<file path="src/rtl/uart_pkg.sv">
// rtl/uart_pkg.sv - shared state encoding and defaults for the uart transmit arbiter
//
// Contents:
//   arb_state_t            : arbiter FSM states
//   ACCEPT_TIMEOUT_DEFAULT : cycles allowed for tx_busy_i to rise after a write strobe
//   TIMEOUT_CNT_W          : width of the accept-timeout counter (covers timeouts up to 255)
package uart_pkg;

  typedef enum logic [2:0] {
    ST_IDLE      = 3'd0,
    ST_STROBE    = 3'd1,
    ST_WAIT_BUSY = 3'd2,
    ST_WAIT_DONE = 3'd3,
    ST_HOLD      = 3'd4
  } arb_state_t;

  localparam int ACCEPT_TIMEOUT_DEFAULT = 15;
  localparam int TIMEOUT_CNT_W          = 8;

endpackage

</file>
<file path="src/rtl/uart_rr_pick.sv">
// rtl/uart_rr_pick.sv - combinational round-robin picker
//
// Ports:
//   req        : request vector, one bit per requester
//   ptr        : index with highest priority; search ascends from here with wrap
//   winner_oh  : one-hot winner, all-zero when no request
//   winner_idx : binary index of the winner, 0 when no request
//   any        : at least one request is set
module uart_rr_pick #(
  parameter int NUM_REQ = 4,
  parameter int IDX_W   = 2
) (
  input  logic [NUM_REQ-1:0] req,
  input  logic [IDX_W-1:0]   ptr,
  output logic [NUM_REQ-1:0] winner_oh,
  output logic [IDX_W-1:0]   winner_idx,
  output logic               any
);

  always_comb begin : pick
    logic found;
    found      = 1'b0;
    winner_oh  = '0;
    winner_idx = '0;
    for (int i = 0; i < NUM_REQ; i++) begin
      int j;
      j = int'(ptr) + i;
      if (j >= NUM_REQ) begin
        j = j - NUM_REQ;
      end
      if (!found && req[j]) begin
        found         = 1'b1;
        winner_oh[j]  = 1'b1;
        winner_idx    = IDX_W'(j);
      end
    end
  end

  assign any = |req;

endmodule

</file>
<file path="src/rtl/uart_tx_arbiter.sv">
// rtl/uart_tx_arbiter.sv - round-robin, packet-locking arbiter in front of one uart_tx
//
// Ports:
//   clock_i     : clock, all state on rising edge
//   reset_i     : asynchronous active-low reset
//   req_valid_i : per-requester byte available
//   req_data_i  : byte k on bits [8k+7:8k]
//   req_last_i  : byte k ends its packet
//   req_ready_o : byte k accepted this cycle (combinational, at most one bit)
//   grant_o     : registered one-hot owner of the transmitter, zero when unowned
//   tx_write_o  : one-cycle write strobe to uart_tx
//   tx_data_o   : byte to uart_tx, stable from strobe until the byte completes
//   tx_busy_i   : uart_tx busy
//   timeout_o   : one-cycle pulse when uart_tx never acknowledged a strobe
module uart_tx_arbiter
  import uart_pkg::*;
#(
  parameter int NUM_REQ        = 4,
  parameter int ACCEPT_TIMEOUT = ACCEPT_TIMEOUT_DEFAULT
) (
  input  logic                 clock_i,
  input  logic                 reset_i,
  input  logic [NUM_REQ-1:0]   req_valid_i,
  input  logic [8*NUM_REQ-1:0] req_data_i,
  input  logic [NUM_REQ-1:0]   req_last_i,
  output logic [NUM_REQ-1:0]   req_ready_o,
  output logic [NUM_REQ-1:0]   grant_o,
  output logic                 tx_write_o,
  output logic [7:0]           tx_data_o,
  input  logic                 tx_busy_i,
  output logic                 timeout_o
);

  localparam int IDX_W = $clog2(NUM_REQ);

  arb_state_t               state;
  logic [IDX_W-1:0]         ptr;
  logic [IDX_W-1:0]         win_idx;
  logic [IDX_W-1:0]         next_ptr;
  logic [IDX_W-1:0]         acc_idx;
  logic [7:0]               acc_byte;
  logic                     accept;
  logic                     last_q;
  logic [TIMEOUT_CNT_W-1:0] cnt;

  logic [NUM_REQ-1:0]       pick_oh;
  logic [IDX_W-1:0]         pick_idx;
  logic                     pick_any;

  uart_rr_pick #(
    .NUM_REQ (NUM_REQ),
    .IDX_W   (IDX_W)
  ) u_pick (
    .req        (req_valid_i),
    .ptr        (ptr),
    .winner_oh  (pick_oh),
    .winner_idx (pick_idx),
    .any        (pick_any)
  );

  // Accepts happen only in IDLE (open arbitration) or HOLD (locked owner
  // only). Ready is gated by reset so nothing is handed over while held.
  always_comb begin
    req_ready_o = '0;
    if (reset_i && !tx_busy_i) begin
      if (state == ST_IDLE && pick_any) begin
        req_ready_o = pick_oh;
      end else if (state == ST_HOLD && req_valid_i[win_idx]) begin
        req_ready_o = grant_o;
      end
    end
  end

  assign accept   = |req_ready_o;
  assign acc_idx  = (state == ST_HOLD) ? win_idx : pick_idx;
  assign acc_byte = req_data_i[8*acc_idx +: 8];
  assign next_ptr = (win_idx == IDX_W'(NUM_REQ - 1)) ? '0 : win_idx + 1'b1;

  always_ff @(posedge clock_i or negedge reset_i) begin
    if (!reset_i) begin
      state      <= ST_IDLE;
      ptr        <= '0;
      win_idx    <= '0;
      last_q     <= 1'b0;
      cnt        <= '0;
      grant_o    <= '0;
      tx_write_o <= 1'b0;
      tx_data_o  <= '0;
      timeout_o  <= 1'b0;
    end else begin
      tx_write_o <= 1'b0;
      timeout_o  <= 1'b0;
      case (state)
        ST_IDLE: begin
          if (accept) begin
            win_idx    <= pick_idx;
            grant_o    <= pick_oh;
            tx_data_o  <= acc_byte;
            last_q     <= req_last_i[acc_idx];
            tx_write_o <= 1'b1;
            state      <= ST_STROBE;
          end
        end
        ST_STROBE: begin
          // uart_tx may not reflect the write yet, so busy is not looked at here.
          cnt   <= '0;
          state <= ST_WAIT_BUSY;
        end
        ST_WAIT_BUSY: begin
          if (tx_busy_i) begin
            cnt   <= '0;
            state <= ST_WAIT_DONE;
          end else if (cnt == TIMEOUT_CNT_W'(ACCEPT_TIMEOUT - 1)) begin
            // The strobe was lost; give up this owner, packet lock included.
            cnt       <= '0;
            timeout_o <= 1'b1;
            grant_o   <= '0;
            ptr       <= next_ptr;
            state     <= ST_IDLE;
          end else begin
            cnt <= cnt + 1'b1;
          end
        end
        ST_WAIT_DONE: begin
          if (!tx_busy_i) begin
            if (last_q) begin
              grant_o <= '0;
              ptr     <= next_ptr;
              state   <= ST_IDLE;
            end else begin
              state <= ST_HOLD;
            end
          end
        end
        ST_HOLD: begin
          // Packet lock: waits for the owner however long it takes.
          if (accept) begin
            tx_data_o  <= acc_byte;
            last_q     <= req_last_i[acc_idx];
            tx_write_o <= 1'b1;
            state      <= ST_STROBE;
          end
        end
        default: begin
          state <= ST_IDLE;
        end
      endcase
    end
  end

endmodule

</file>
<file path="config.mk">
export PLATFORM = ihp-sg13g2
export DESIGN_NAME = uart_tx_arbiter
export DESIGN_NICKNAME = d
export VERILOG_FILES = /design/src/rtl/uart_pkg.sv /design/src/rtl/uart_rr_pick.sv /design/src/rtl/uart_tx_arbiter.sv
export SDC_FILE = /design/constraint.sdc
export NUM_CORES = 1
export LEC_CHECK = 0
export BUFFER_PORTS_ARGS = -buffer_cell sg13g2_buf_1
export CORE_MARGIN = 25
export CORE_UTILIZATION = 40
export CTS_BUF_LIST = sg13g2_buf_16
export CTS_CLUSTER_SIZE = 6
export DETAILED_ROUTE_END_ITERATION = 10
export HOLD_SLACK_MARGIN = 0.02
export PLACE_DENSITY = 0.66
export SLEW_MARGIN = 20
export SYNTH_ARGS = -nofsm -noshare
export SYNTH_HDL_FRONTEND = slang
export SYNTH_SLANG_ARGS = --single-unit
</file>
<file path="constraint.sdc">
create_clock -name clock_i -period 1.3 [get_ports clock_i]
set_input_delay 0.065 -clock clock_i [delete_from_list [all_inputs] [get_ports clock_i]]
set_output_delay 0.065 -clock clock_i [all_outputs]
set_load 0.01 [all_outputs]
</file>
<file path="ihp-sg13g2_excerpts/config.mk">
# Some lines of ihp-sg13g2/config.mk
# A value set with ?= is a default, which the design's own settings replace.
export DONT_USE_CELLS += \
sg13g2_lgcp_1 \
sg13g2_sighold \
sg13g2_slgcp_1 \
sg13g2_dfrbp_2
export IO_PLACER_V ?= Metal2
export IO_PLACER_H ?= Metal3
export MIN_ROUTING_LAYER    ?= Metal2
export MAX_ROUTING_LAYER    ?= Metal5
</file>
<file path="ihp-sg13g2_excerpts/tech.lef">
# Some lines of ihp-sg13g2/lef/sg13g2_tech.lef
LAYER Metal2
  TYPE ROUTING ;
  DIRECTION VERTICAL ;
  PITCH 0.48 ;
  WIDTH 0.20 ;
END Metal2
LAYER Metal3
  TYPE ROUTING ;
  DIRECTION HORIZONTAL ;
  PITCH 0.42 ;
  WIDTH 0.20 ;
END Metal3
LAYER Metal4
  TYPE ROUTING ;
  DIRECTION VERTICAL ;
  PITCH 0.48 ;
  WIDTH 0.20 ;
END Metal4
LAYER Metal5
  TYPE ROUTING ;
  DIRECTION HORIZONTAL ;
  PITCH 0.42 ;
  WIDTH 0.20 ;
END Metal5
# Some lines of ihp-sg13g2/lef/sg13g2_stdcell.lef
SITE CoreSite
  CLASS CORE ;
  SIZE 0.48 BY 3.78 ;
END CoreSite
</file>
<file path="ihp-sg13g2_excerpts/setRC.tcl">
# Some lines of ihp-sg13g2/setRC.tcl
# Resistance in kohm and capacitance in pF, per um of wire. Final timing uses extracted values instead.
set_layer_rc -layer Metal2 -resistance 2.53519E-03 -capacitance 1.69121E-04
set_layer_rc -layer Metal3 -resistance 1.54329E-03 -capacitance 1.82832E-04
set_layer_rc -layer Metal4 -resistance 6.31424E-04 -capacitance 1.66454E-04
set_layer_rc -layer Metal5 -resistance 6.84051E-04 -capacitance 8.57431E-05
set_wire_rc -signal -resistance 2.07259E-03 -capacitance 1.73072E-04
set_wire_rc -clock -resistance 2.48603E-03 -capacitance 1.44812E-04
</file>
<file path="ihp-sg13g2_excerpts/cells.lib">
/* Parts of the Liberty data used for synthesis and timing (excerpt, values as in the source).
   Cells: for some kinds of gate, the type with the most total area after synthesis of the first
   run. Some cells of the worst setup path after layout of the first run are included. Delay tables
   are given for some arcs of that path, cut to the rows and columns near its slews and loads. Of an
   arc's conditions, only those that set its delay on the path are kept. Other cells, attributes and
   tables are omitted. */
/* ihp-sg13g2/lib/sg13g2_stdcell_typ_1p20V_25C.lib */
library (sg13g2_stdcell_typ_1p20V_25C) {
  delay_model : table_lookup;
  capacitive_load_unit (1,pf);
  leakage_power_unit : "1pW";
  time_unit : "1ns";
  voltage_unit : "1V";
  nom_temperature : 25;
  nom_voltage : 1.2;
  operating_conditions (sg13g2_stdcell_typ_1p20V_25C) {
    process : 1;
    temperature : 25;
    voltage : 1.2;
  }
  lu_table_template (TIMING_DELAY_7x7ds1) {
    variable_1 : input_net_transition;
    variable_2 : total_output_net_capacitance;
  }
  cell (sg13g2_a21oi_1) {
    area : 9.072;
    cell_leakage_power : 114.477;
    pin (Y) {
      direction : "output";
      function : "!((A1*A2)+B1)";
    }
    pin (A1) {
      direction : "input";
      capacitance : 0.00301392;
      rise_capacitance : 0.00298592;
      fall_capacitance : 0.00304192;
    }
    pin (A2) {
      direction : "input";
      capacitance : 0.00304949;
      rise_capacitance : 0.00309582;
      fall_capacitance : 0.00300316;
    }
    pin (B1) {
      direction : "input";
      capacitance : 0.00287829;
      rise_capacitance : 0.0029488;
      fall_capacitance : 0.00280779;
    }
  }
  cell (sg13g2_a221oi_1) {
    area : 14.5152;
    pin (Y) {
      direction : "output";
      function : "!((A1*A2)+(B1*B2)+C1)";
      timing () {
        related_pin : "A1";
        timing_sense : negative_unate;
        timing_type : combinational;
        when : "(A2 * B1 * !B2 * !C1)";
        cell_rise (TIMING_DELAY_7x7ds1) {
          index_1 ("0.0186, 0.0966");
          index_2 ("0.001, 0.0234, 0.039");
          values ( \
            "0.10679, 0.30735, 0.444921", \
            "0.135137, 0.3378, 0.475713" \
          );
        }
      }
    }
    pin (A1) {
      direction : "input";
      capacitance : 0.00296655;
      rise_capacitance : 0.00294125;
      fall_capacitance : 0.00299185;
    }
    pin (A2) {
      direction : "input";
      capacitance : 0.00300247;
      rise_capacitance : 0.00305076;
      fall_capacitance : 0.00295419;
    }
    pin (B1) {
      direction : "input";
      capacitance : 0.00292453;
      rise_capacitance : 0.00291621;
      fall_capacitance : 0.00293285;
    }
    pin (B2) {
      direction : "input";
      capacitance : 0.00302059;
      rise_capacitance : 0.00308525;
      fall_capacitance : 0.00295594;
    }
    pin (C1) {
      direction : "input";
      capacitance : 0.0028559;
      rise_capacitance : 0.00293337;
      fall_capacitance : 0.00277843;
    }
  }
  cell (sg13g2_buf_8) {
    area : 23.5872;
    pin (X) {
      direction : "output";
      function : "A";
      timing () {
        related_pin : "A";
        timing_sense : positive_unate;
        timing_type : combinational;
        cell_fall (TIMING_DELAY_7x7ds1) {
          index_1 ("0.0186, 0.0966, 0.174, 0.3294");
          index_2 ("0.001, 0.1872");
          values ( \
            "0.0630408, 0.128584", \
            "0.100198, 0.166951", \
            "0.124937, 0.193854", \
            "0.160674, 0.234479" \
          );
        }
      }
    }
    pin (A) {
      direction : "input";
      capacitance : 0.00856578;
      rise_capacitance : 0.00870885;
      fall_capacitance : 0.00842272;
    }
  }
  cell (sg13g2_dfrbpq_1) {
    area : 48.9888;
    cell_leakage_power : 510.516;
    pin (Q) {
      direction : "output";
      function : "IQ";
    }
    pin (CLK) {
      direction : "input";
      capacitance : 0.00276968;
      rise_capacitance : 0.00296935;
      fall_capacitance : 0.00253673;
    }
    pin (D) {
      direction : "input";
      capacitance : 0.00141962;
      rise_capacitance : 0.00140953;
      fall_capacitance : 0.00142972;
    }
    pin (RESET_B) {
      direction : "input";
      capacitance : 0.00508666;
      rise_capacitance : 0.00509659;
      fall_capacitance : 0.00507838;
    }
    ff (IQ,IQN) {
      clear : "RESET_B'";
      clocked_on : "CLK";
      next_state : "D";
    }
  }
  cell (sg13g2_mux4_1) {
    area : 38.1024;
    cell_leakage_power : 464.975;
    pin (X) {
      direction : "output";
      function : "(A0*(!S0*!S1))+(A1*(S0*!S1))+(A2*(!S0*S1))+(A3*(S0*S1))";
      timing () {
        related_pin : "S0";
        timing_sense : negative_unate;
        timing_type : combinational;
        when : "(A2 * !A3 * S1)";
        cell_fall (TIMING_DELAY_7x7ds1) {
          index_1 ("0.0186, 0.0966");
          index_2 ("0.001, 0.0234, 0.039");
          values ( \
            "0.194835, 0.275779, 0.316005", \
            "0.234428, 0.315231, 0.355565" \
          );
        }
      }
    }
    pin (A0) {
      direction : "input";
      capacitance : 0.0027824;
      rise_capacitance : 0.00282588;
      fall_capacitance : 0.00273892;
    }
    pin (A1) {
      direction : "input";
      capacitance : 0.00275974;
      rise_capacitance : 0.00280055;
      fall_capacitance : 0.00271894;
    }
    pin (A2) {
      direction : "input";
      capacitance : 0.00278105;
      rise_capacitance : 0.0028228;
      fall_capacitance : 0.0027393;
    }
    pin (A3) {
      direction : "input";
      capacitance : 0.00284281;
      rise_capacitance : 0.00288339;
      fall_capacitance : 0.00280222;
    }
    pin (S0) {
      direction : "input";
      capacitance : 0.00824878;
      rise_capacitance : 0.00983066;
      fall_capacitance : 0.0066669;
    }
    pin (S1) {
      direction : "input";
      capacitance : 0.00501805;
      rise_capacitance : 0.0050733;
      fall_capacitance : 0.0049628;
    }
  }
  cell (sg13g2_nor2_1) {
    area : 7.2576;
    cell_leakage_power : 82.9235;
    pin (Y) {
      direction : "output";
      function : "!(A+B)";
    }
    pin (A) {
      direction : "input";
      capacitance : 0.00304068;
      rise_capacitance : 0.00301218;
      fall_capacitance : 0.00306918;
    }
    pin (B) {
      direction : "input";
      capacitance : 0.00291906;
      rise_capacitance : 0.00299277;
      fall_capacitance : 0.00284534;
    }
  }
  cell (sg13g2_o21ai_1) {
    area : 9.072;
    cell_leakage_power : 126.64;
    pin (Y) {
      direction : "output";
      function : "!((A1+A2)*B1)";
      timing () {
        related_pin : "B1";
        timing_sense : negative_unate;
        timing_type : combinational;
        when : "(!A1 * A2)";
        cell_fall (TIMING_DELAY_7x7ds1) {
          index_1 ("0.0186, 0.0966");
          index_2 ("0.001, 0.0234");
          values ( \
            "0.0305325, 0.125421", \
            "0.0513187, 0.164905" \
          );
        }
      }
    }
    pin (A1) {
      direction : "input";
      capacitance : 0.00337155;
      rise_capacitance : 0.00346418;
      fall_capacitance : 0.00327892;
    }
    pin (A2) {
      direction : "input";
      capacitance : 0.0033406;
      rise_capacitance : 0.00352754;
      fall_capacitance : 0.00315366;
    }
    pin (B1) {
      direction : "input";
      capacitance : 0.00320963;
      rise_capacitance : 0.00329962;
      fall_capacitance : 0.00311964;
    }
  }
}
</file>
# Word-level counts from Yosys, hierarchy flattened
# Index checks and enable logic that the tools add are counted.
# word_totals
ff_bits,30
inputBits,43
wordCells,144
# classes
add_sub_neg,9
magnitude_cmp,14
eq_ne,13
shift,1
n_mux,69
bitwise_logic,3
reduce_logical,26
# op_table
operator,count
$ge A32 B1 Y1 const B,4
$lt A32 B4 Y1 const B,4
$mux W32,4
$ge A32 B4 Y1 const B,3
$sub A32 B4 Y32 const B,3
$mux W4,12
$shiftx A32 B6 Y8,1
$mux W1,22
$mux W2,10
$mux W8,2
$pmux W8 S2,1
$mux W3,5
$bmux W1 S2,6
$or A4 B4 Y4,3
$pmux W3 S4,1
$pmux W4 S3,1
$logic_and A1 B1 Y1,10
$ne A2 B2 Y1 const B,5
$add A8 B1 Y8 const B,1
$demux W1 S2,4
$eq A8 B4 Y1 const B,1
$reduce_or A4 Y1,2
$add A2 B2 Y3 const B,2
$eq A3 B2 Y1 const B,2
20 further kinds,26

# Depth between registers and ports, before layout
# Gate-level depths: netlist of the first run.
# depth
depth_word,20
ltp_mapped,8

# Modules after synthesis
# Synthesis of the first run repeated with hierarchy kept, for this count alone.
# hier_totals
hier_cells,185
hier_area_um2,3451.0
# modules_own_cells
module,n_inst,cells_each,area_each_um2
uart_tx_arbiter,1,150,3133.5
uart_rr_pick,1,35,317.5

# Least setup slack after synthesis of the first run
# OpenSTA, ideal clock, no wires.
# synth_path
path_kind,reg-to-reg
start,register win_idx[0]
end,register last_q
arrival_time_ns,1.198
slack_ns,-0.016
path_stages_with_launch,8
n_path_buf,1
path_cell_list,dfrbpq_1 -> mux4_1 -> nand3_1 -> o21ai_1 -> a221oi_1 -> a21oi_2 -> buf_8 -> mux2_1
# synth_between
elab_chain_cells,8
elab_cells_between_ends,11
# synth_rtl
item,line_no,source
from (decl),uart_tx_arbiter.sv:38,logic [IDX_W-1:0] win_idx;
from (signal assigned),uart_tx_arbiter.sv:96,win_idx <= pick_idx;
$bmux W1 S2,uart_tx_arbiter.sv:68,end else if (state == ST_HOLD && req_valid_i[win_idx]) begin
$mux W1 (implied by the code),uart_tx_arbiter.sv:68,
$logic_and A1 B1 Y1,uart_tx_arbiter.sv:68,
$mux W4,uart_tx_arbiter.sv:68,
$mux W4,uart_tx_arbiter.sv:66,if (state == ST_IDLE && pick_any) begin
$mux W4,uart_tx_arbiter.sv:65,if (reset_i && !tx_busy_i) begin
$reduce_or A4 Y1,uart_tx_arbiter.sv:74,assign accept = |req_ready_o;
$reduce_and A2 Y1 (no line),-,
to (signal assigned),uart_tx_arbiter.sv:99,last_q <= req_last_i[acc_idx];
to (signal assigned),uart_tx_arbiter.sv:139,last_q <= req_last_i[acc_idx];
to (decl),uart_tx_arbiter.sv:43,logic last_q;
# Parallel ways exist; a longest one is shown, timed or not. The select of a mux whose other input is x is not followed.
# A chain may end at the register's enable or synchronous reset.

# Worst setup path in the final report of the first run
# layout_path
start,register win_idx[0]
end,register tx_data_o[6]
# layout_between
elab_chain_cells,8
elab_cells_between_ends,10
# layout_rtl
item,line_no,source
$bmux W1 S2,uart_tx_arbiter.sv:68,
$mux W1 (implied by the code),uart_tx_arbiter.sv:68,
$logic_and A1 B1 Y1,uart_tx_arbiter.sv:68,
$mux W4,uart_tx_arbiter.sv:68,
$mux W4,uart_tx_arbiter.sv:66,
$mux W4,uart_tx_arbiter.sv:65,
$reduce_or A4 Y1,uart_tx_arbiter.sv:74,
$reduce_and A2 Y1 (no line),-,
to (signal assigned),uart_tx_arbiter.sv:98,tx_data_o <= acc_byte;
to (signal assigned),uart_tx_arbiter.sv:138,tx_data_o <= acc_byte;
to (decl),uart_tx_arbiter.sv:29,"output logic [7:0] tx_data_o,"
# Parallel ways exist; a longest one is shown, timed or not. The select of a mux whose other input is x is not followed.

# The excerpt's cells in the synthesized netlist of the first run
# synth_cells_by_type
lib_cell,count,total_area_um2
dfrbpq_1,30,1469.7
mux4_1,10,381.0
o21ai_1,29,263.1
nor2_1,20,145.2
a21oi_1,13,117.9
buf_8,4,94.3
a221oi_1,4,58.1
other types (24),96,1046.9
total,206,3576.2

# Worst setup path after layout of the first run, arc by arc
# Loads are pin plus wire capacitance. Wire resistance can move a delay away from a plain table lookup.
# layout_path_start
path_kind,reg-to-reg
launch_clock_arrival_ns,0.1567
# layout_path_arcs
lib_cell,pins,edge_in_out,input_wire_delay_ns,input_transition_ns,fanout,load_cap_pF,arc_delay_ns,t_out_ns
dfrbpq_2,CLK to Q,rise to rise,0.0000,0.0206,2,0.0142,0.1891,0.3458
mux4_1,S0 to X,rise to fall,0.0002,0.0421,4,0.0156,0.2594,0.6054
nand3_1,A to Y,fall to rise,0.0002,0.0778,1,0.0079,0.0676,0.6732
o21ai_1,B1 to Y,rise to fall,0.0001,0.0555,2,0.0110,0.0868,0.7601
a221oi_1,A1 to Y,fall to rise,0.0002,0.0845,2,0.0100,0.2119,0.9721
a21oi_2,A1 to Y,rise to fall,0.0001,0.1878,2,0.0219,0.1442,1.1164
buf_8,A to X,fall to fall,0.0004,0.1049,6,0.0391,0.1164,1.2332
mux2_2,S to X,fall to fall,0.0005,0.0319,1,0.0018,0.1361,1.3698
# layout_path_end
arrival_time_ns,1.3698
required_time_ns,1.3372
slack_ns,-0.0326

==> impl_metrics.env, run 1 <==
export IMPL_finalWorstSetupSlack_ns=-0.0326
export IMPL_tritoncts="done"
export IMPL_cts_sinks=30
export IMPL_yosys_warnings=1
export IMPL_power_density_mw_per_mm2=1020
export IMPL_nNetsFinal=369
export IMPL_drtAntennaViolNets=0
export IMPL_rrSetupSlack_ns=-0.03
export IMPL_initial_core_util=0.419
export IMPL_endpoint_kind="flop"
export IMPL_place_hpwl_um=6290
export IMPL_fmax_mhz=750
export IMPL_first_pass_iters=4
export IMPL_die_height_um=145
export IMPL_row_count=24
export IMPL_cp_required_ns=1.34
export IMPL_clock_path_buffers=2
export IMPL_grt_pass1_wl_um=12300
export IMPL_syn_inst=206
export IMPL_drive_gt1_frac=0.132
export IMPL_overflow=0
export IMPL_drt_iter0_markers=138
export IMPL_area_delta_synth_final_pct=36.8
export IMPL_synth_seq_cells=30
export IMPL_drt_wl_total_um=7850
export IMPL_cts_root_buf="buf_16"
export IMPL_avgSynthCellArea_um2=17.4
export IMPL_dieArea_mm2=0.0209
export IMPL_fill_cells=462
export IMPL_grtUsageTotal=0.0523
export IMPL_clkLatencyLatePin_ns=0.16
export IMPL_hold_viol_final=0
export IMPL_gp_congestion=0.573
export IMPL_syn_area_mm2=0.00358
export IMPL_r2r_cells=7
export IMPL_skew_ns=0.00353
export IMPL_routedWlPerCell_um=24.1
export IMPL_first_global_vias=1933
export IMPL_p_leak_nw=263
export IMPL_arrival_ns=1.37
export IMPL_antenna_found_initial=0
export IMPL_placed_cells=302
export IMPL_synth_area_leaders="dfrbpq_1 41%, mux4_1 11%, o21ai_1 7.4%, mux2_1 5.6%, nor2_1 4.1%"
export IMPL_pre_cts_ws_ns=-0.0441
export IMPL_slew_violations=0
export IMPL_rsz0062_at_grt="true"
export IMPL_fin_crit_sh=1.03
export IMPL_status="finished with violations"
export IMPL_h_tree_depth=3
export IMPL_setup_viol_count_final=13
export IMPL_crit_reg2reg_launch="win_idx[0]"
export IMPL_synth_ff_type="dfrbpq_1"
export IMPL_post_route_drc_count=0
export IMPL_start_kind="flop"
export IMPL_relSlewSlack=0.907
export IMPL_port_buffers=60
export IMPL_final_cells=326
export IMPL_syn_nets=249
export IMPL_antenna_cells=0
export IMPL_synth_seq_area_share=0.411
export IMPL_synth_top_cell_area_share=0.411
export IMPL_core_area_mm2=0.00853
export IMPL_synth_top_area_cell="dfrbpq_1"
export IMPL_timing_rr_end="tx_data_o[6]"
export IMPL_wl_metal3_um=3620
export IMPL_numCtsBuffers=9
export IMPL_wl_metal4_um=156
export IMPL_synth_cell_type_count=31
export IMPL_peakVddDrop_mv=8.03
export IMPL_clk_pin_slew_ns=0.02
export IMPL_num_vias=1852
export IMPL_max_cap_violations=0
export IMPL_hold_path_class="in -> async"
export IMPL_vias_per_cell=5.68
export IMPL_min_period_ns=1.33
export IMPL_drv_fanout=0
export IMPL_crit_fanout=6
export IMPL_wl_metal2_um=4080
export IMPL_hold_ws_ns=0.168
export IMPL_worst_pin_slew_ns=0.234
export IMPL_tap_cells=0
export IMPL_ios=61
export IMPL_critPathKind="reg -> reg"
export IMPL_grt_max_degree=9
export IMPL_violations="setup timing"
export IMPL_die_x_um=145
layer usage:
| layer | track usage | vias to the layer above | share of wire |
|---|---|---|---|
| Metal1 | - | 1015 | - |
| Metal4 | 0 | 0 | 0.020 |
| Metal5 | 0 | - | 0 |
| Metal3 | 0.0863 | 30 | 0.46 |
| Metal2 | 0.127 | 807 | 0.52 |
cell usage after synthesis, types with 5 or more instances:
cell and n:
a21o_1 6, a21oi_1 13, and2_1 5, dfrbpq_1 30, inv_1 10, mux2_1 11
mux4_1 10, nand2_1 15, nand2b_1 9, nand3_1 6, nor2_1 20, nor2b_1 7
o21ai_1 29
cells by family after synthesis:
kind of cell,synth area share
buffers and inverters,0.0599
and+or+nand+nor,0.199
xor gates and xnor gates,0.00812
AOI/OAI and AO/OA,0.148
muxes,0.174
DFF,0.411
power by group:
part	switching [mW]	internal (mW)	total, mW
registers	0.142	1.70	1.85
logic	0.805	0.981	1.79
clock network	0.336	1.01	1.34
registers in the layout, indices dropped and copies added, names as in the netlist:
name / count
tx_write_o: 1
tx_data_o: 8
win_idx: 2
last_q: 1
ptr: 2
grant_o: 4
cnt: 8
timeout_o: 1
state: 3
what timing repair did:
item / 4_1_cts / 5_1_grt
setup endpoints to repair: 17 / 20
resized for setup: 9 / 12
endpoints found under the hold margin: 0 / 0
hold buffers: 0 / 0
cloned: 0 / 0
setup buffers: 12 / 2
pin swaps: 9 / 9
how the worst max path moves through the flow:
stage,startpoint,endpoint,cells past startpoint
finish,win_idx[0],tx_data_o[6],7
global route,ptr[1],tx_data_o[0],8
CTS,win_idx[0],tx_data_o[6],7
detailed placement,req_valid_i[0],tx_data_o[1],9
global placement,req_valid_i[0],tx_data_o[4],9
floorplan,win_idx[0],last_q,7
cell usage in the layout, fill, tap and decap left out, types with 5 or more instances in the layout:
| cell | count |
|---|---|
| inv_1 | 12 |
| mux2_1 | 11 |
| a21o_1 | 6 |
| a21oi_2 | 6 |
| mux4_1 | 10 |
| buf_1 | 105 |
| buf_16 | 10 |
| buf_8 | 6 |
| nand3_1 | 6 |
| dfrbpq_1 | 27 |
| and2_1 | 5 |
| nor2_1 | 18 |
| nor2b_1 | 7 |
| nand2b_1 | 9 |
| o21ai_1 | 29 |
| a21oi_1 | 8 |
| buf_2 | 6 |
| nand2_1 | 14 |
through the flow:
step	power (mW)	setup TNS, ns	util	instance area, um2
CTS	4.93	-0.0344	0.564	4820
global placement	3.45	-0.208	0.498	4250
floorplan	2.97	0	-	3580
global route	5.25	-2.13	0.573	4890
detailed placement	3.47	-0.334	0.498	4250
finish	4.98	-0.252	0.573	4890
critical path, cell delays in order (launching register included):
cell	delay (ns)
dfrbpq_2	0.19
mux4_1	0.26
nand3_1	0.07
o21ai_1	0.09
a221oi_1	0.21
a21oi_2	0.14
buf_8	0.12
mux2_2	0.14
layout make-up:
| type | instances | area [um2] | share of cell area |
|---|---|---|---|
| clock buffers | 9 | 408 | 0.0834 |
| clock inverters | 2 | 10.9 | 0.00222 |
| inverters | 10 | 54.4 | 0.0111 |
| multi-input cells | 157 | 1940 | 0.397 |
| flip-flops and latches | 30 | 1480 | 0.301 |
| repair buffers | 118 | 1000 | 0.205 |
(Power assumes the default switching activity.)
==> inputs of run 2 (changes only) <==
--- a/config.mk
+++ b/config.mk
@@ -6,13 +6,14 @@
 export NUM_CORES = 1
 export LEC_CHECK = 0
 export BUFFER_PORTS_ARGS = -buffer_cell sg13g2_buf_1
+export CORE_ASPECT_RATIO = 2
 export CORE_MARGIN = 25
 export CORE_UTILIZATION = 40
 export CTS_BUF_LIST = sg13g2_buf_16
 export CTS_CLUSTER_SIZE = 6
 export DETAILED_ROUTE_END_ITERATION = 10
 export HOLD_SLACK_MARGIN = 0.02
-export PLACE_DENSITY = 0.66
+export PLACE_DENSITY = 0.71
 export SLEW_MARGIN = 20
 export SYNTH_ARGS = -nofsm -noshare
 export SYNTH_HDL_FRONTEND = slang
==> impl_metrics.env, run 2 (synthesis gave the netlist of run 1 again) <==
export IMPL_port_buffers=60
export IMPL_grt_pass1_wl_um=12800
export IMPL_layout_commonest_cell="buf_1"
export IMPL_row_count=34
export IMPL_stdcell_area_mm2=0.00475
export IMPL_status="finished with violations"
export IMPL_drtAntennaViolNets=0
export IMPL_cp_required_ns=1.34
export IMPL_clkLatencyLatePin_ns=0.16
export IMPL_cts_hold_buf=0
export IMPL_finalWorstSetupSlack_ns=-0.0385
export IMPL_antenna_found_initial=0
export IMPL_finalPower_mw=4.89
export IMPL_vias_per_cell=6.02
export IMPL_crit_reg2reg_launch="win_idx[0]"
export IMPL_area_delta_synth_final_pct=32.7
export IMPL_tns_ns=-0.300
export IMPL_power_density_mw_per_mm2=1030
export IMPL_routedWlPerCell_um=26.4
export IMPL_peakVddDrop_mv=8.02
export IMPL_die_height_um=184
export IMPL_first_pass_iters=4
export IMPL_violations="setup timing"
export IMPL_h_tree_depth=3
export IMPL_final_cells=319
export IMPL_startpoint="win_idx[0]"
export IMPL_cts_root_buf="buf_16"
export IMPL_tritoncts="done"
export IMPL_rsz0062_at_grt="true"
export IMPL_worst_pin_slew_ns=0.233
export IMPL_nNetsFinal=362
export IMPL_p_clk_frac=0.276
export IMPL_critPathKind="reg -> reg"
export IMPL_num_vias=1921
export IMPL_netSwitchingFraction=0.265
export IMPL_relSlewSlack=0.907
export IMPL_p_comb_frac=0.343
export IMPL_skew_ns=0.00382
export IMPL_dpl_cell_area_mm2=0.00421
export IMPL_pre_cts_ws_ns=-0.165
export IMPL_place_hpwl_um=6940
export IMPL_fin_crit_sh=1.03
export IMPL_post_route_drc_count=0
export IMPL_drt_wl_total_um=8440
export IMPL_drv_fanout=0
export IMPL_first_global_vias=1839
export IMPL_die_x_um=117
export IMPL_max_cap_violations=0
export IMPL_clk_pin_slew_ns=0.02
export IMPL_slew_violations=0
export IMPL_overflow=0
export IMPL_internal_power_mw=3.59
export IMPL_placed_cells=299
export IMPL_ios=61
export IMPL_p_sw_mw=1.30
export IMPL_clock_path_buffers=2
export IMPL_antenna_cells=0
export IMPL_setup_viol_count_final=14
export IMPL_drt_iter0_markers=109
export IMPL_utilization=0.558
export IMPL_crit_fanout=3
export IMPL_gp_congestion=0.526
export IMPL_dieArea_mm2=0.0215
export IMPL_grt_max_degree=9
export IMPL_tap_cells=0
export IMPL_grtUsageTotal=0.0554
export IMPL_final_cell_mix="101 x buf_1, 29 x o21ai_1, 27 x dfrbpq_1, 20 x nor2_1, 15 x nand2_1"
export IMPL_hold_path_class="in -> reg"
export IMPL_pwr_share_seq=0.381
export IMPL_endpoint_kind="flop"
export IMPL_hold_ws_ns=0.181
export IMPL_start_kind="flop"
export IMPL_initial_core_util=0.420
export IMPL_numCtsBuffers=9
export IMPL_cts_sinks=30
export IMPL_hp_start="tx_busy_i"
export IMPL_drive_gt1_frac=0.116
export IMPL_hold_viol_final=0
export IMPL_fmax_mhz=747
export IMPL_biggestRegsByFlops="cnt: 8 flops, tx_data_o: 8 flops, grant_o: 4 flops"
export IMPL_min_period_ns=1.34
export IMPL_core_area_mm2=0.00851
export IMPL_p_leak_nw=264
export IMPL_arrival_ns=1.38
-- run 2: cell types whose count changed in the layout (fill, tap and decap cells not counted), moves of 2 or more --
cell and delta:
nor2_2 -2, buf_1 -4, buf_8 -3, nor2_1 +2
-- run 2: power by group through the flow --
stage	Clock (mW)	Combinational [mW]	Sequential (mW)
detailed placement	0	1.61	1.86
finish	1.35	1.68	1.86
floorplan	0	1.10	1.86
global route	1.40	1.84	1.89
CTS	1.36	1.65	1.86
global placement	0	1.56	1.85
-- run 2: worst paths after layout --
check / end / slack [ns] / depth (start not counted)
setup / recovery: win_idx[0] / -0.04 / 8
hold / removal: state[0] / 0.18 / 3
setup reg to reg: win_idx[0] / -0.04 / 8
hold reg to reg: cnt[2] / 0.31 / 1
max in group asynchronous: timeout_o / 0.49 / 4
min in group asynchronous: ptr[1] / 0.35 / 2
-- run 2: repair_timing --
action,in CTS,in global routing
setup endpoints to repair,17,18
pin swaps,5,6
setup buffers,5,4
gates resized for setup,7,6
-- run 2: critical path, cell delays in order (launching register included) --
cell and delay [ns]:
dfrbpq_2 0.19, mux4_1 0.26, buf_2 0.10, and4_2 0.10, nor4_2 0.14, buf_2 0.12, buf_1 0.08, a21oi_2 0.08
mux2_1 0.14
-- run 2: cell type report --
| class | instances | area [um2] |
|---|---|---|
| Clock buffer | 9 | 408 |
| Clock inverter | 2 | 10.9 |
| Fill cell | 493 | 3770 |
| Inverter | 10 | 54.4 |
| Multi-Input combinational cell | 157 | 1930 |
| Sequential cell | 30 | 1480 |
| Timing Repair Buffer | 111 | 873 |
-- run 2: layer usage --
metal | wire (um) | part of all wire | global-route usage
Metal3 | 2700 | 0.32 | 0.0586
Metal4 | 351 | 0.042 | 0
Metal2 | 5390 | 0.64 | 0.178
Metal5 | 0 | 0 | 0
==> inputs of run 3 (changes only) <==
--- a/config.mk
+++ b/config.mk
@@ -7,7 +7,6 @@
 export LEC_CHECK = 0
 export BUFFER_PORTS_ARGS = -buffer_cell sg13g2_buf_1
 export CORE_ASPECT_RATIO = 2
-export CORE_MARGIN = 25
 export CORE_UTILIZATION = 40
 export CTS_BUF_LIST = sg13g2_buf_16
 export CTS_CLUSTER_SIZE = 6
==> constraint.sdc (replaced) <==
create_clock -name clock_i -period 1.3 [get_ports clock_i]
set_input_delay 0.26 -clock clock_i [delete_from_list [all_inputs] [get_ports clock_i]]
set_output_delay 0.26 -clock clock_i [all_outputs]
set_load 0.01 [all_outputs]
==> impl_metrics.env, run 3 (synthesis gave the netlist of run 1 again) <==
export IMPL_p_leak_nw=271
export IMPL_tritoncts="done"
export IMPL_initial_core_util=0.408
export IMPL_p_clk_frac=0.271
export IMPL_cp_required_ns=1.34
export IMPL_clk_pin_slew_ns=0.02
export IMPL_cp_slowest_cell="mux4_1"
export IMPL_power_density_mw_per_mm2=1000
export IMPL_num_vias=1992
export IMPL_crit_fanout=8
export IMPL_internal_power_mw=3.65
export IMPL_fmax_mhz=711
export IMPL_post_route_drc_count=0
export IMPL_violations="setup timing"
export IMPL_register_area_mm2=0.00148
export IMPL_rsz0062_at_grt="true"
export IMPL_tns_ns=-1.42
export IMPL_final_cell_mix="106 x buf_1, 29 x o21ai_1, 27 x dfrbpq_1, 17 x buf_2, 15 x nor2_1"
export IMPL_area_delta_synth_final_pct=38.3
export IMPL_min_period_ns=1.41
export IMPL_worst_pin_slew_ns=0.236
export IMPL_hold_viol_final=0
export IMPL_routedWlPerCell_um=24.7
export IMPL_clkLatencyLatePin_ns=0.16
export IMPL_final_cells=335
export IMPL_antenna_cells=0
export IMPL_start_kind="flop"
export IMPL_critPathKind="reg -> reg"
export IMPL_antenna_found_initial=0
export IMPL_layout_commonest_cell="buf_1"
export IMPL_port_buffers=60
export IMPL_utilization=0.564
export IMPL_biggestRegsByFlops="cnt: 8 flops, tx_data_o: 8 flops, grant_o: 4 flops"
export IMPL_setup_viol_count_final=21
export IMPL_grtUsageTotal=0.0695
export IMPL_p_comb_frac=0.350
export IMPL_pwr_share_seq=0.379
export IMPL_grt_max_degree=9
export IMPL_nNetsFinal=378
export IMPL_dieArea_mm2=0.0172
export IMPL_first_pass_iters=4
export IMPL_relSlewSlack=0.906
export IMPL_first_global_vias=1941
export IMPL_cts_hold_buf=0
export IMPL_cts_sinks=30
export IMPL_multi_input_area_mm2=0.00197
export IMPL_vias_per_cell=5.95
export IMPL_drtAntennaViolNets=0
export IMPL_numCtsBuffers=9
export IMPL_tap_cells=0
export IMPL_status="finished with violations"
export IMPL_hold_path_class="reg -> reg"
export IMPL_ios=61
export IMPL_h_tree_depth=3
export IMPL_die_height_um=169
export IMPL_drt_wl_total_um=8260
export IMPL_placed_cells=317
export IMPL_overflow=0
export IMPL_core_area_mm2=0.00876
export IMPL_place_hpwl_um=6600
export IMPL_die_x_um=102
export IMPL_grt_pass1_wl_um=12800
export IMPL_drt_iter0_markers=176
export IMPL_clock_path_buffers=2
export IMPL_drive_gt1_frac=0.170
export IMPL_endpoint_kind="flop"
export IMPL_finalPower_mw=4.96
export IMPL_arrival_ns=1.44
export IMPL_fin_crit_sh=1.08
export IMPL_crit_chain="mux4_1 > and4_2 > buf_1 > a221oi_1 > a21oi_2 > buf_8 > mux2_2"
export IMPL_netSwitchingFraction=0.265
export IMPL_max_cap_violations=0
export IMPL_cts_root_buf="buf_16"
export IMPL_fill_cells=493
export IMPL_slew_violations=0
export IMPL_finalWorstSetupSlack_ns=-0.106
export IMPL_slowest_delay_ns=0.29
export IMPL_p_sw_mw=1.31
export IMPL_drv_fanout=0
export IMPL_skew_ns=0.00203
export IMPL_peakVddDrop_mv=8.62
export IMPL_row_count=35
export IMPL_gp_congestion=0.536
[run 3: cell types whose count changed in the layout (fill, tap and decap cells not counted), moves of 2 or more]
cell and change:
a21oi_1 +2, a21oi_2 -2, buf_1 +5, buf_2 +11, nor2_1 -5, nor2_2 +5
[run 3: final cells by class]
class | instances | share of cell area
Clock buffer | 9 | 0.0826
Inverter | 10 | 0.0110
Timing Repair Buffer | 127 | 0.208
Sequential cell | 30 | 0.298
Clock inverter | 2 | 0.00220
Multi-Input combinational cell | 157 | 0.397
[run 3: power by group through the flow]
stage | clock network, mW | registers [mW] | logic, mW
floorplan | 0 | 1.86 | 1.11
global placement | 0 | 1.87 | 1.60
detailed placement | 0 | 1.88 | 1.62
CTS | 1.37 | 1.88 | 1.66
global route | 1.40 | 1.92 | 1.89
finish | 1.34 | 1.88 | 1.74
[run 3: path summary, 6_finish.rpt]
kind	end	from	cells past startpoint	slack, ns
min	cnt[7]	cnt[7]	2	0.30
max	tx_data_o[5]	win_idx[0]	7	-0.11
max in group asynchronous	tx_data_o[0]	reset_i	4	0.33
min reg2reg	cnt[7]	cnt[7]	2	0.30
max reg2reg	tx_data_o[5]	win_idx[0]	7	-0.11
min in group asynchronous	state[1]	reset_i	2	0.50
[run 3: metrics by stage]
| step | instance area, um2 | setup WS (ns) | hold WS [ns] |
|---|---|---|---|
| floorplan | 3620 | -0.0259 | 0.277 |
| global placement | 4360 | -0.241 | 0.295 |
| detailed placement | 4360 | -0.258 | 0.304 |
| CTS | 4830 | -0.0894 | 0.310 |
| global route | 4940 | -0.180 | 0.323 |
| finish | 4940 | -0.106 | 0.305 |
[run 3: critical path, delay by kind of cell, from the launching register on]
family                 cells  cell delay, ns
and+or+nand+nor            1            0.16
DFF                        1            0.19
muxes                      2            0.43
AOI/OAI and AO/OA          2            0.31
buffers and inverters      2            0.19
[run 3: repair_timing]
item | CTS | global route
gates cloned | 0 | 0
setup endpoints to repair | 21 | 28
gates resized for setup | 12 | 20
endpoints found under the hold margin | 0 | 0
pin swaps | 6 | 11
setup buffers | 4 | 3
[run 3: routing by layer]
metal	routed length (um)	GRT usage	vias to the layer above	part of all wire
Metal3	2620	0.0717	48	0.32
Metal4	329	0	0	0.040
Metal2	5310	0.230	912	0.64
Metal1	-	-	1032	-
Metal5	0	0	-	0
